<file path="src/rtl/pip_regfile.sv">
// Write-back register file: 2**ADDR_W x DATA_W, R0 reads as zero, two combinational read ports.
// Define RF_BYPASS_EN to forward the current write-back data to a matching read port.
module pip_regfile #(
    parameter int DATA_W = 16,
    parameter int ADDR_W = 4
) (
    input  logic              clk,
    input  logic              rst_n,
    input  logic [ADDR_W-1:0] w_addr,
    input  logic [DATA_W-1:0] w_data,
    input  logic [ADDR_W-1:0] r_addr1,
    input  logic [ADDR_W-1:0] r_addr2,
    output logic [DATA_W-1:0] r_data1,
    output logic [DATA_W-1:0] r_data2,
    output logic [15:0]       wr_count
);

    localparam int DEPTH = 2 ** ADDR_W;

    // R0 has no storage; entries 1..DEPTH-1 only.
    logic [DATA_W-1:0] regs [1:DEPTH-1];

    // NOTE: the array is reset because reads of a just-reset file must return zero
    // combinationally; this keeps it in flops rather than a RAM macro.
    always_ff @(posedge clk or negedge rst_n) begin
        if (!rst_n) begin
            for (int i = 1; i < DEPTH; i++) begin
                regs[i] <= '0;
            end
            wr_count <= '0;
        end else if (w_addr != '0) begin
            // NOTE: non-blocking so every register samples pre-edge values.
            regs[w_addr] <= w_data;
            wr_count     <= wr_count + 16'd1;
        end
    end

    function automatic logic [DATA_W-1:0] read_port(input logic [ADDR_W-1:0] ra);
        logic [DATA_W-1:0] rd;
        rd = '0;
        if (ra != '0) begin
            rd = regs[ra];
`ifdef RF_BYPASS_EN
            if (rst_n && (ra == w_addr)) begin
                rd = w_data;
            end
`endif
        end
        return rd;
    endfunction

    // NOTE: outputs get a default first so no path through the block infers a latch.
    always_comb begin
        r_data1 = '0;
        r_data2 = '0;
        r_data1 = read_port(r_addr1);
        r_data2 = read_port(r_addr2);
    end

endmodule

</file>
<file path="config.mk">
export PLATFORM = ihp-sg13g2
export DESIGN_NAME = pip_regfile
export DESIGN_NICKNAME = d
export VERILOG_FILES = /design/src/rtl/pip_regfile.sv
export SDC_FILE = /design/constraint.sdc
export NUM_CORES = 1
export LEC_CHECK = 0
export BUFFER_PORTS_ARGS = -buffer_cell sg13g2_buf_2
export CAP_MARGIN = 40
export CORE_MARGIN = 20
export CORE_UTILIZATION = 45
export DETAILED_ROUTE_END_ITERATION = 16
export MAX_ROUTING_LAYER = Metal4
export PLACE_DENSITY = 0.74
export SKIP_CTS_REPAIR_TIMING = 1
export SLEW_MARGIN = 30
export SYNTH_ARGS = -nofsm -noshare
export SYNTH_HDL_FRONTEND = slang
export SYNTH_SLANG_ARGS = --single-unit
</file>
<file path="constraint.sdc">
create_clock -name clk -period 2.1 [get_ports clk]
set_input_delay 0 -clock clk [delete_from_list [all_inputs] [get_ports clk]]
set_output_delay 0 -clock clk [all_outputs]
set_load 0.005 [all_outputs]
</file>
<file path="ihp-sg13g2_excerpts/config.mk">
# Excerpt of ihp-sg13g2/config.mk
# The design's config.mk overrides what is set with ?=.
export DONT_USE_CELLS += \
sg13g2_lgcp_1 \
sg13g2_sighold \
sg13g2_slgcp_1 \
sg13g2_dfrbp_2
export IO_PLACER_V ?= Metal2
export IO_PLACER_H ?= Metal3
export MIN_ROUTING_LAYER    ?= Metal2
export MAX_ROUTING_LAYER    ?= Metal5
</file>
<file path="ihp-sg13g2_excerpts/tech.lef">
# Excerpt of ihp-sg13g2/lef/sg13g2_tech.lef
LAYER Metal2
  TYPE ROUTING ;
  DIRECTION VERTICAL ;
  PITCH 0.48 ;
  WIDTH 0.20 ;
END Metal2
LAYER Metal3
  TYPE ROUTING ;
  DIRECTION HORIZONTAL ;
  PITCH 0.42 ;
  WIDTH 0.20 ;
END Metal3
LAYER Metal4
  TYPE ROUTING ;
  DIRECTION VERTICAL ;
  PITCH 0.48 ;
  WIDTH 0.20 ;
END Metal4
LAYER Metal5
  TYPE ROUTING ;
  DIRECTION HORIZONTAL ;
  PITCH 0.42 ;
  WIDTH 0.20 ;
END Metal5
# Excerpt of ihp-sg13g2/lef/sg13g2_stdcell.lef
SITE CoreSite
  CLASS CORE ;
  SIZE 0.48 BY 3.78 ;
END CoreSite
</file>
<file path="ihp-sg13g2_excerpts/setRC.tcl">
# Excerpt of ihp-sg13g2/setRC.tcl
# kohm/um and pF/um, for estimates until the routed wires are extracted.
set_layer_rc -layer Metal2 -resistance 2.53519E-03 -capacitance 1.69121E-04
set_layer_rc -layer Metal3 -resistance 1.54329E-03 -capacitance 1.82832E-04
set_layer_rc -layer Metal4 -resistance 6.31424E-04 -capacitance 1.66454E-04
set_layer_rc -layer Metal5 -resistance 6.84051E-04 -capacitance 8.57431E-05
set_wire_rc -signal -resistance 2.07259E-03 -capacitance 1.73072E-04
set_wire_rc -clock -resistance 2.48603E-03 -capacitance 1.44812E-04
</file>
<file path="ihp-sg13g2_excerpts/cells.lib">
/* An excerpt, not the whole library; the values are those that the flow read. Cells: for some kinds
   of gate, the type with the most total area after synthesis (run 1). Some cells of the worst setup
   path after layout (run 1) are included. Delay tables are given for some arcs of that path.
   Further tables are examples, with their first few index points only. Other cells, attributes and
   tables are omitted. */
/* ihp-sg13g2/lib/sg13g2_stdcell_typ_1p20V_25C.lib */
library (sg13g2_stdcell_typ_1p20V_25C) {
  delay_model : table_lookup;
  capacitive_load_unit (1,pf);
  leakage_power_unit : "1pW";
  time_unit : "1ns";
  voltage_unit : "1V";
  nom_temperature : 25;
  nom_voltage : 1.2;
  operating_conditions (sg13g2_stdcell_typ_1p20V_25C) {
    process : 1;
    temperature : 25;
    voltage : 1.2;
  }
  lu_table_template (TIMING_DELAY_7x7ds1) {
    variable_1 : input_net_transition;
    variable_2 : total_output_net_capacitance;
  }
  power_lut_template (passive_POWER_7x1ds1) {
    variable_1 : input_transition_time;
  }
  cell (sg13g2_buf_2) {
    area : 9.072;
    pin (X) {
      direction : "output";
      function : "A";
      timing () {
        related_pin : "A";
        timing_sense : positive_unate;
        timing_type : combinational;
        cell_rise (TIMING_DELAY_7x7ds1) {
          index_1 ("0.0186, 0.0966, 0.174, 0.3294, 0.6408, 1.263, 2.5074");
          index_2 ("0.001, 0.0468, 0.078, 0.1296, 0.216, 0.36, 0.6");
          values ( \
            "0.0560683, 0.126202, 0.169967, 0.241918, 0.362315, 0.562233, 0.895548", \
            "0.0935084, 0.164723, 0.20844, 0.280341, 0.400506, 0.601202, 0.934418", \
            "0.117733, 0.190429, 0.234213, 0.306203, 0.42641, 0.626761, 0.960431", \
            "0.152792, 0.229717, 0.272788, 0.344359, 0.46425, 0.664215, 0.997503", \
            "0.200937, 0.287749, 0.330368, 0.401223, 0.520785, 0.719891, 1.05289", \
            "0.26609, 0.368462, 0.411913, 0.48229, 0.601108, 0.800279, 1.13212", \
            "0.354724, 0.48041, 0.528316, 0.600564, 0.719995, 0.917843, 1.24889" \
          );
        }
        cell_fall (TIMING_DELAY_7x7ds1) {
          index_1 ("0.0186, 0.0966, 0.174, 0.3294, 0.6408, 1.263, 2.5074");
          index_2 ("0.001, 0.0468, 0.078, 0.1296, 0.216, 0.36, 0.6");
          values ( \
            "0.0610477, 0.122568, 0.157706, 0.215185, 0.311077, 0.470558, 0.736255", \
            "0.0973287, 0.160149, 0.195372, 0.252816, 0.348678, 0.508213, 0.773823", \
            "0.121182, 0.185907, 0.221283, 0.278717, 0.374545, 0.533945, 0.799671", \
            "0.154834, 0.224317, 0.259635, 0.317004, 0.4127, 0.572011, 0.837483", \
            "0.200369, 0.278554, 0.314848, 0.371552, 0.466412, 0.625818, 0.890958", \
            "0.25536, 0.348347, 0.386094, 0.442896, 0.537948, 0.696205, 0.961124", \
            "0.323575, 0.436744, 0.478766, 0.539276, 0.635419, 0.794093, 1.05872" \
          );
        }
      }
    }
    pin (A) {
      direction : "input";
      capacitance : 0.00261926;
    }
  }
  cell (sg13g2_buf_8) {
    area : 23.5872;
    cell_leakage_power : 692.69;
    pin (X) {
      direction : "output";
      function : "A";
    }
    pin (A) {
      direction : "input";
      capacitance : 0.00856578;
    }
  }
  cell (sg13g2_dfrbpq_1) {
    area : 48.9888;
    cell_leakage_power : 510.516;
    pin (Q) {
      direction : "output";
      function : "IQ";
    }
    pin (CLK) {
      direction : "input";
      capacitance : 0.00276968;
      internal_power () {
        rise_power (passive_POWER_7x1ds1) {
          index_1 ("0.0186, 0.0966");
          values ( \
            "0.0110468, 0.0106605" \
          );
        }
      }
    }
    pin (D) {
      direction : "input";
      capacitance : 0.00141962;
    }
    pin (RESET_B) {
      direction : "input";
      capacitance : 0.00508666;
    }
    ff (IQ,IQN) {
      clear : "RESET_B'";
      clocked_on : "CLK";
      next_state : "D";
    }
  }
  cell (sg13g2_mux2_1) {
    area : 18.144;
    cell_leakage_power : 246.339;
    pin (X) {
      direction : "output";
      function : "(!S*A0)+(S*A1)";
      timing () {
        related_pin : "A0";
        timing_sense : positive_unate;
        timing_type : combinational;
        cell_fall (TIMING_DELAY_7x7ds1) {
          index_1 ("0.0186, 0.0966, 0.174, 0.3294, 0.6408, 1.263, 2.5074");
          index_2 ("0.001, 0.0234, 0.039, 0.0648, 0.108, 0.18, 0.3");
          values ( \
            "0.0971854, 0.171616, 0.209093, 0.267538, 0.363944, 0.523848, 0.790087", \
            "0.128783, 0.204304, 0.241968, 0.300432, 0.396833, 0.557041, 0.823281", \
            "0.152721, 0.23051, 0.268471, 0.327405, 0.423886, 0.583899, 0.850116", \
            "0.188436, 0.271403, 0.310242, 0.369712, 0.466601, 0.626813, 0.893201", \
            "0.238917, 0.332161, 0.371955, 0.432103, 0.529344, 0.689808, 0.956511", \
            "0.307178, 0.415934, 0.45792, 0.520382, 0.617178, 0.778138, 1.04525", \
            "0.401057, 0.532151, 0.580746, 0.646987, 0.747363, 0.908586, 1.17439" \
          );
        }
      }
    }
    pin (A0) {
      direction : "input";
      capacitance : 0.00278055;
    }
    pin (A1) {
      direction : "input";
      capacitance : 0.00288461;
    }
    pin (S) {
      direction : "input";
      capacitance : 0.00505031;
    }
  }
}
</file>
---- The excerpt's cells in the synthesized netlist (run 1) ----
cells by type
  library cell      count  area of all instances (um2)
  dfrbpq_1          256    12541.1
  mux2_1            332    6023.8
  buf_8             31     731.2
  buf_2             28     254.0
  other types (30)  410    6198.9
  all cells         1057   25749.1

---- Cell delays on the worst setup path of the routed design (run 1) ----
Extracted parasitics: loads include the wires, and delays are computed at the effective capacitance, not at the whole load.
start of the path
  kind .................................... input port to output port
  arrival at the input port ............... 0.0000 ns
arc by arc
  library cell  arc      edges         wire delay to the input (ns)  input transition (ns)  fanout  load capacitance (pF)  arc delay (ns)
  buf_2         A -> X   rise -> rise  0.0002                        0.0003                 7       0.0464                 0.1157
  buf_4         A -> X   rise -> rise  0.0016                        0.1018                 8       0.0513                 0.1555
  buf_1         A -> X   rise -> rise  0.0018                        0.0676                 8       0.0582                 0.2333
  buf_1         A -> X   rise -> rise  0.0005                        0.2412                 8       0.0601                 0.2863
  buf_1         A -> X   rise -> rise  0.0004                        0.2490                 5       0.0222                 0.1825
  mux4_1        S1 -> X  rise -> fall  0.0002                        0.1000                 1       0.0072                 0.1645
  mux2_1        A0 -> X  fall -> fall  0.0001                        0.0532                 1       0.0071                 0.1315
  mux2_1        A1 -> X  fall -> fall  0.0001                        0.0457                 1       0.0064                 0.1260
  buf_2         A -> X   fall -> fall  0.0001                        0.0449                 1       0.0089                 0.0840
end of the path
  arrival time ............................ 1.4844 ns
  required time ........................... 2.1000 ns
  setup slack ............................. 0.6156 ns

==> results of run 1 <==
-- worst max-delay path, cell delays in order --
cell           delay, ps
sg13g2_buf_2         120
sg13g2_buf_4         160
sg13g2_buf_1         230
sg13g2_buf_1         290
sg13g2_buf_1         180
sg13g2_mux4_1        160
sg13g2_mux2_1        130
sg13g2_mux2_1        130
sg13g2_buf_2          80
-- sequential cells by signal (all words and copies together) (netlist names) --
register	count
regs	240
wr_count	16
-- where the power goes --
part           internal, uW  switching (uW)
Sequential             7950             572
Clock                  2530            1390
Combinational          1340             806
-- through the flow --
step / hold slack [ps] / area [um^2] / cells
after floorplan: 97.0 / 25800 / 1057
after global placement: 207 / 26000 / 1183
after detailed placement: 208 / 26000 / 1183
after CTS: -99.6 / 27700 / 1224
after global routing: 0.695 / 28000 / 1241
final: 17.8 / 28000 / 1241
-- worst min-delay path by stage --
stage | start | end | slack (ps) | depth (start not counted)
2_1_floorplan | rst_n | regs[0] | 100 | 0
3_5_place_dp | w_data[14] | regs[30] | 210 | 2
4_1_cts | w_data[14] | regs[14] | -100 | 2
5_1_grt | w_addr[3] | wr_count[0] | 0.7 | 3
3_3_place_gp | w_data[14] | regs[30] | 210 | 2
6_report | w_addr[1] | wr_count[0] | 20 | 3
-- cell usage after synthesis (all sizes together) --
cell and number:
and2 9, nand3 5, mux4 67, inv 3, a21oi 15, nand2 11, buf 125, and3 5
xor2 4, xnor2 12, nand3b 9, nor4 1, dfrbpq 256, and4 1, or2 21, nor2b 19
o21ai 38, nor2 13, nand2b 38, mux2 332, nand4 8, nor3 4, a22oi 23, a221oi 34
or3 4
-- routing by layer --
layer | vias to the layer above | global-route usage, % | routed length [um]
Metal1 | 4569 | - | -
Metal2 | 4703 | 21.9 | 27000
Metal3 | 305 | 14.2 | 24000
Metal4 | 0 | 0.271 | 2220
Metal5 | - | - | 0
-- cells by family (layout without fill, tap and decap cells) --
logic type / Yosys count / after routing / synth area share, %
buffers and inverters: 128 / 312 / 6.79
flip-flops: 256 / 256 / 48.7
AND/OR/NAND/NOR: 148 / 148 / 5.55
AO/OA/AOI/OAI: 110 / 110 / 4.75
multiplexers: 399 / 399 / 33.3
XOR/XNOR: 16 / 16 / 0.902
-- cell type report --
class                   instances  share of cell area (%)
flip-flops and latches        256                    44.8
multi-input cells             673                    41.0
repair buffers                268                    8.16
clock buffers                  41                    5.95
inverters                       3                  0.0584
-- cell usage in the layout, fill, tap and decap left out, types with 13 or more instances in the layout --
cell and count:
sg13g2_nand2b_1 37, sg13g2_dlygate4sd3_1 17, sg13g2_a22oi_1 23, sg13g2_a21oi_1 15, sg13g2_mux2_1 332, sg13g2_buf_2 92, sg13g2_dfrbpq_1 256, sg13g2_o21ai_1 38
sg13g2_a221oi_1 34, sg13g2_nor2b_1 17, sg13g2_mux4_1 67, sg13g2_nor2_1 13, sg13g2_or2_1 21, sg13g2_buf_16 32, sg13g2_buf_1 157
==> results.txt, run 1 <==
----------------------------------------------------
[Die]
  Area of the core ... 56,000 um^2
  Vertical die dimension ... 279 um
  Number of placement rows ... 62
  Die ar. ... 78,000 um^2
  Starting utilization of the core area ... 46.0%
  Total I/O pin count ... 78
  Width of the die ... 279 um
  # Taps ... 0

[Clocking]
  H-tree levels ... 3
  CTS tree ... done
  Root Driver ... sg13g2_buf_8
  Number of clock buffers inserted by TritonCTS ... 41
  Worst-case clock buffer depth ... 3
  Clk sink count ... 256
  Source-to-sink clock delay at the later pin of the worst-skew pair ... 290 ps
  Clock transition at path regs ... 30 ps

[Setup path]
  Kind of critical path ... in -> out
  Capturing point of the worst reg2reg path ... wr_count[15]
  Critical path capture point type ... output pin
  Setup slack of the worst register-to-register path ... 930 ps
  Largest fanout of any net on the critical path ... 8
  Worst reg2reg startpoint ... wr_count[0]
  Required time at the worst-slack endpoint ... 2100 ps
  Kind of start point of the critical path ... input pin
  Arrival time reported for the critical path endpoint ... 1480 ps
  Critical Path End ... r_data2[10]
  Origin of the worst setup path ... r_addr2[2]
  Cell depth of the worst flop-to-flop path ... 5

[Layout]
  Fraction of the core area covered by cells at the end of the flow ... 49.9%
  Sequential cell area ... 12,500 um^2
  Share of layout cells above drive strength 1 ... 11.6%
  Multi-input gate area in the final layout ... 11,500 um^2
  Synth-to-Final Area Change ... 8.60%
  Layout net count ... 1,273
  Count of fill cells added during filler insertion ... 2,968
  Number of inserted diodes ... 0

[Yosys]
  Mapped Area ... 25,700 um^2
  Ranking of synthesized cells by area ... sg13g2_dfrbpq_1 (49%), sg13g2_mux2_1 (23%), sg13g2_mux4_1 (9.9%), sg13g2_buf_8 (2.8%), sg13g2_a221oi_1 (1.9%)
  Synthesized instance count ... 1,057
  Yosys synthesis warning count ... 1
  Number of distinct library cells after synthesis ... 34
  Area leader, netlist ... sg13g2_dfrbpq_1
  Mapped Nets ... 1,087
  Post-Syn Area per Cell ... 24.4 um^2
  Flops & latches, synth ... 256
  Sequential fraction of the synthesis area ... 48.7%
  Proportion of netlist area held by the largest area contributor ... 48.7%

[Timing]
  Worst Setup Slack, final ... 616 ps
  Total negative slack for setup checks ... 0 ps
  Worst clock skew ... 1.19 ps
  Min Clock Period, post-route ... 1480 ps
  Worst max-slew margin expressed relative to the limit ... 74.3%
  # setup viols final ... 0
  Timing-limited maximum frequency ... 674 MHz
  Count of final max-slew check failures ... 0
  Worst slew pin tran ... 645 ps
  Unrepaired setup endpoints after global routing ... no
  Number of failing hold endpoints at the final stage ... 0
  Period utilization ... 70.7%
  Number of max-fanout violations in the final report ... 0

[GRT]
  First-pass GRT wire length ... 79,000 um
  Total global routing overflow ... 0
  Total track usage ... 12.3%
  Antenna violations before repair ... 0
  Vias in the first global route ... 9,921
  Largest net degree at the start of global routing ... 9

[Detailed routing]
  Routed wirelength normalized by instance count ... 42.9 um
  Number of iterations in the first detailed-routing pass ... 5
  Total number of vias ... 9,577
  Violation count after the first detailed-route iteration ... 678
  Via-to-Cell Ratio ... 7.72
  ANT nets after route ... 0
  Post-detailed-routing wire length ... 53,200 um
  Number of remaining DRC errors ... 0

[Min path]
  Class of the most critical hold timing path ... in -> reg

[Power]
  Overall power of the completed layout ... 14,600 uW
  Largest vdd supply drop ... 6.83 mV
  Leak pwr ... 1.97 uW
  Power per cell area ... 521 nW/um^2

[Outcome]
  Outcome ... complete, no violations

[Placement]
  Routability cong. ... 0.585
  Pre-CTS setup slack ... 629 ps
  Number of buffers inserted by port buffering ... 77
  Estimated wirelength of the detail-placed design ... 39,500 um

[Flow run]
  Max-capacitance violation count ... 0

----------------------------------------------------
Power figures use the tool's default switching activity.
==> inputs of run 2 (changes only) <==
clock period = 1.5 ns   (was 2.1 ns; I/O delays follow)
==> results.txt, run 2 (synthesis results as in run 1) <==
----------------------------------------------------
[Timing]
  # setup viols final ... 0
  Total negative slack for setup checks ... 0 ps
  Number of failing hold endpoints at the final stage ... 0
  Worst clock skew ... 1.33 ps
  Unrepaired setup endpoints after global routing ... no
  Min Clock Period, post-route ... 1280 ps
  Worst slew pin tran ... 425 ps
  Worst max-slew margin expressed relative to the limit ... 83.1%
  Count of final max-slew check failures ... 0
  Number of max-fanout violations in the final report ... 0
  Timing-limited maximum frequency ... 779 MHz
  Worst Setup Slack, final ... 216 ps
  Period utilization ... 85.6%

[Detailed routing]
  Routed wirelength normalized by instance count ... 43.2 um
  ANT nets after route ... 0
  Number of remaining DRC errors ... 0
  Number of iterations in the first detailed-routing pass ... 4
  Total number of vias ... 9,468
  Via-to-Cell Ratio ... 7.51
  Post-detailed-routing wire length ... 54,400 um
  Violation count after the first detailed-route iteration ... 593

[Layout]
  Share of layout cells above drive strength 1 ... 13.8%
  Regs by FF count ... regs x240, wr_count x16
  Top library cells by usage in the layout, fill and taps aside ... sg13g2_mux2_1 (332), sg13g2_dfrbpq_1 (256), sg13g2_buf_1 (147), sg13g2_buf_2 (117), sg13g2_mux4_1 (67)
  Filler-free cell count of the finished design ... 1,260
  Synth-to-Final Area Change ... 9.52%
  Number of inserted diodes ... 0
  Number of flip-flops in the largest register ... 240
  Final non-filler cell area ... 28,200 um^2
  Layout net count ... 1,292
  Register ranked first by flip-flop count ... regs
  Most common cell after layout, fill and taps aside ... sg13g2_mux2_1

[Clocking]
  Clock transition at path regs ... 20 ps
  CTS tree ... done
  Root Driver ... sg13g2_buf_8
  Number of clock buffers inserted by TritonCTS ... 41
  Worst-case clock buffer depth ... 3
  H-tree levels ... 3
  Clk sink count ... 256
  Source-to-sink clock delay at the later pin of the worst-skew pair ... 290 ps

[Setup path]
  Required time at the worst-slack endpoint ... 1500 ps
  Worst-path cell with the longest stage delay ... sg13g2_nor2b_1
  Largest fanout of any net on the critical path ... 6
  Arrival time reported for the critical path endpoint ... 1280 ps
  Slowest cell delay on critical path ... 400 ps
  List of cells traversed by the critical path ... buf_2 > nor2b_1 > buf_1 > a221oi_1 > a221oi_1 > mux2_1 > buf_2
  Kind of critical path ... in -> out
  Kind of start point of the critical path ... input pin
  Worst reg2reg startpoint ... wr_count[2]
  Cell type group with the largest total delay on the critical path ... buffers and inverters
  Setup slack of the worst register-to-register path ... 340 ps
  Capturing point of the worst reg2reg path ... wr_count[14]
  Critical path buffer and inverter count ... 3
  Cell depth of the worst flop-to-flop path ... 5
  Critical path capture point type ... output pin

[Min path]
  Startpoint of the most critical hold path ... w_addr[0]
  Number of cells on the worst hold path ... 3
  End point of the worst hold path ... wr_count[0]
  Class of the most critical hold timing path ... in -> reg

[Die]
  Number of placement rows ... 62
  # Taps ... 0
  Die ar. ... 78,000 um^2
  Vertical die dimension ... 279 um
  Width of the die ... 279 um
  Starting utilization of the core area ... 46.0%
  Area of the core ... 56,000 um^2
  Total I/O pin count ... 78

[Power]
  Reg power frac ... 58.2%
  Overall power of the completed layout ... 20,500 uW
  Internal power consumption ... 16,600 uW
  Power per cell area ... 728 nW/um^2
  Clock group share of total power ... 27.0%
  Leak pwr ... 1.96 uW
  Sw power ... 3960 uW
  Combinational Power Share ... 14.8%
  Largest vdd supply drop ... 9.33 mV
  Net switching share of the total power ... 19.3%

[Placement]
  Placed Instance Area ... 26,300 um^2
  Routability cong. ... 0.585
  Pre-CTS setup slack ... 236 ps
  Estimated wirelength of the detail-placed design ... 40,600 um
  Number of buffers inserted by port buffering ... 77
  Post-Place Cells ... 1,203

[Flow run]
  Max-capacitance violation count ... 0

[GRT]
  Largest net degree at the start of global routing ... 9
  Total track usage ... 12.6%
  Total global routing overflow ... 0
  Vias in the first global route ... 10,127
  First-pass GRT wire length ... 81,100 um
  Antenna violations before repair ... 0

[Outcome]
  Outcome ... complete, no violations

----------------------------------------------------
[run 2: cell count changes in the layout (fill, tap and decap cells not counted), sizes merged]
cell and change:
buf +20, dlygate4sd3 -1
[run 2: layout make-up]
type	instances	area, um^2
inverters	3	16.3
multi-input cells	673	11500
repair buffers	287	2520
clock buffers	41	1660
flip-flops and latches	256	12500
fillers	2942	27800
[run 2: power by group through the flow]
stage | logic (uW) | registers (uW) | clock network (uW)
finish | 3040 | 11900 | 5540
detailed placement | 2990 | 12000 | 0
CTS | 3020 | 11900 | 5540
floorplan | 2280 | 11700 | 0
global placement | 2950 | 12000 | 0
global route | 3280 | 12100 | 5770
[run 2: per-stage QoR]
step / util (%) / hold slack [ps]
finish: 50.3 / 13.9
detailed placement: 46.9 / 248
global placement: 46.9 / 242
global route: 50.3 / 28.7
floorplan: - / 97.0
CTS: 49.9 / -75.8
[run 2: metal layers]
layer / vias to the layer above / track usage (%) / wire, um
Metal5: - / - / 0
Metal4: 0 / 0.320 / 1880
Metal3: 250 / 15.2 / 25100
Metal1: 4608 / - / -
Metal2: 4610 / 21.7 / 27400
[run 2: worst min-delay path: stages]
cell and delay (ps):
sg13g2_buf_2 110, sg13g2_nor4_2 90, sg13g2_xnor2_1 60
[run 2: how the worst max path moves through the flow]
stage                           start           end  slack [ps]  cells past startpoint
after global routing       r_addr2[2]    r_data2[6]         140                      7
final                      r_addr2[2]    r_data2[6]         220                      7
after CTS                  r_addr2[2]    r_data2[6]         230                      7
after floorplan           wr_count[2]  wr_count[10]         560                      5
after detailed placement   r_addr2[2]    r_data2[6]         240                      7
after global placement     r_addr2[2]    r_data2[0]         240                      7
==> inputs of run 3 (changes only) <==
CORE_UTILIZATION = 30   (was 45)
GPL_TIMING_DRIVEN = 1   (was default)
PLACE_DENSITY = 0.56   (was 0.74)
==> results.txt, run 3 (synthesis results as in run 1) <==
----------------------------------------------------
[GRT]
  Vias in the first global route ... 10,203
  Total global routing overflow ... 0
  Total track usage ... 9.50%
  Antenna violations before repair ... 0
  Largest net degree at the start of global routing ... 9
  First-pass GRT wire length ... 85,500 um

[Timing]
  Worst slew pin tran ... 400 ps
  Count of final max-slew check failures ... 0
  Period utilization ... 82.6%
  Total negative slack for setup checks ... 0 ps
  Number of failing hold endpoints at the final stage ... 0
  Number of max-fanout violations in the final report ... 0
  Worst clock skew ... 3.82 ps
  Timing-limited maximum frequency ... 807 MHz
  Unrepaired setup endpoints after global routing ... no
  # setup viols final ... 0
  Worst max-slew margin expressed relative to the limit ... 84.1%
  Min Clock Period, post-route ... 1240 ps
  Worst Setup Slack, final ... 260 ps

[Placement]
  Number of buffers inserted by port buffering ... 77
  Pre-CTS setup slack ... 288 ps
  Routability cong. ... 0.622
  Estimated wirelength of the detail-placed design ... 43,700 um

[Layout]
  Top library cells by usage in the layout, fill and taps aside ... sg13g2_mux2_1 (332), sg13g2_dfrbpq_1 (256), sg13g2_buf_1 (125), sg13g2_buf_2 (124), sg13g2_mux4_1 (67)
  Count of fill cells added during filler insertion ... 5,207
  Synth-to-Final Area Change ... 10.8%
  Most common cell after layout, fill and taps aside ... sg13g2_mux2_1
  Number of flip-flops in the largest register ... 240
  Number of inserted diodes ... 0
  Share of layout cells above drive strength 1 ... 15.4%
  Regs by FF count ... regs x240, wr_count x16
  Register ranked first by flip-flop count ... regs
  Layout net count ... 1,289

[Detailed routing]
  Total number of vias ... 9,162
  Number of remaining DRC errors ... 0
  Post-detailed-routing wire length ... 59,100 um
  Number of iterations in the first detailed-routing pass ... 4
  Violation count after the first detailed-route iteration ... 384
  Via-to-Cell Ratio ... 7.29
  Metal2 Wirelength ... 28,800 um
  Sum of Metal4 wire segment lengths after detailed routing ... 674 um
  Routed wirelength normalized by instance count ... 47.0 um
  ANT nets after route ... 0
  Metal3 layer wire length in the routed design ... 29,700 um

[Clocking]
  CTS tree ... done
  Root Driver ... sg13g2_buf_16
  Clock transition at path regs ... 30 ps
  Source-to-sink clock delay at the later pin of the worst-skew pair ... 260 ps
  Number of clock buffers inserted by TritonCTS ... 41
  H-tree levels ... 3
  Worst-case clock buffer depth ... 3
  Clk sink count ... 256

[Setup path]
  Cell depth of the worst flop-to-flop path ... 5
  Largest fanout of any net on the critical path ... 3
  Slowest cell delay on critical path ... 300 ps
  Arrival time reported for the critical path endpoint ... 1240 ps
  Stages on the worst setup path ... 5
  Required time at the worst-slack endpoint ... 1500 ps
  Kind of start point of the critical path ... flop
  Kind of critical path ... reg -> out
  Cell type group with the largest total delay on the critical path ... compound AO/OA/AOI/OAI gates
  Critical path capture point type ... output pin
  List of cells traversed by the critical path ... mux4_1 > nor2b_1 > a21oi_1 > a221oi_1 > buf_2
  Worst-path cell with the longest stage delay ... sg13g2_a221oi_1
  Critical path buffer and inverter count ... 1

[Die]
  Number of placement rows ... 76
  Area of the core ... 84,100 um^2
  Width of the die ... 333 um
  Vertical die dimension ... 333 um
  Total I/O pin count ... 78
  Die ar. ... 111,000 um^2
  # Taps ... 0
  Starting utilization of the core area ... 30.6%

[Power]
  Power per cell area ... 740 nW/um^2
  Leak pwr ... 3.69 uW
  Largest vdd supply drop ... 5.66 mV

[Outcome]
  Outcome ... complete, no violations

[Min path]
  Number of cells on the worst hold path ... 3
  Class of the most critical hold timing path ... in -> reg

[Flow run]
  Max-capacitance violation count ... 0

----------------------------------------------------
run 3: worst paths after layout:
path	startpoint	end	slack [ps]
max	regs[94]	r_data2[14]	260
min	w_addr[0]	wr_count[0]	30
max reg2reg	wr_count[0]	wr_count[14]	340
min reg2reg	wr_count[15]	wr_count[15]	280
max in group asynchronous	rst_n	regs[78]	870
min in group asynchronous	rst_n	regs[215]	160
run 3: cell type report:
cell class                      instances  area [um^2]  share of cell area [%]
Sequential cell                       256        12500                    44.0
Inverter                                3         16.3                  0.0573
Timing Repair Buffer                  284         2640                    9.26
Multi-Input combinational cell        673        11500                    40.2
Clock buffer                           41         1860                    6.52
run 3: layer usage:
metal   share of wire (%)  up-vias  track usage (%)
Metal1                  -     4589                -
Metal2                 49     4493             15.0
Metal3                 50       80             12.6
Metal4                1.1        0            0.160
Metal5                  0        -                -
run 3: stage by stage:
stage               instances  total power (uW)  hold WS (ps)  utilization, %  area [um^2]
floorplan                1057             14000          97.0               -        25800
global placement         1200             15000           240            31.4        26400
detailed placement       1200             15000           240            31.4        26400
CTS                      1241             21100         -84.8            33.6        28300
global route             1257             21800          24.5            33.9        28500
finish                   1257             21100          30.9            33.9        28500
run 3: power by group:
group          switching [uW]  internal (uW)  total (uW)
registers                 808          11100       11900
clock network            2110           3980        6090
logic                    1160           1910        3070
total                    4070          17000       21100
run 3: worst reg2reg max path: cells and delay by family (launching register included):
kind	cells	stage delay (ps)
buffers and inverters	1	200
AND/OR/NAND/NOR	3	500
XOR/XNOR	1	120
flip-flops	1	230
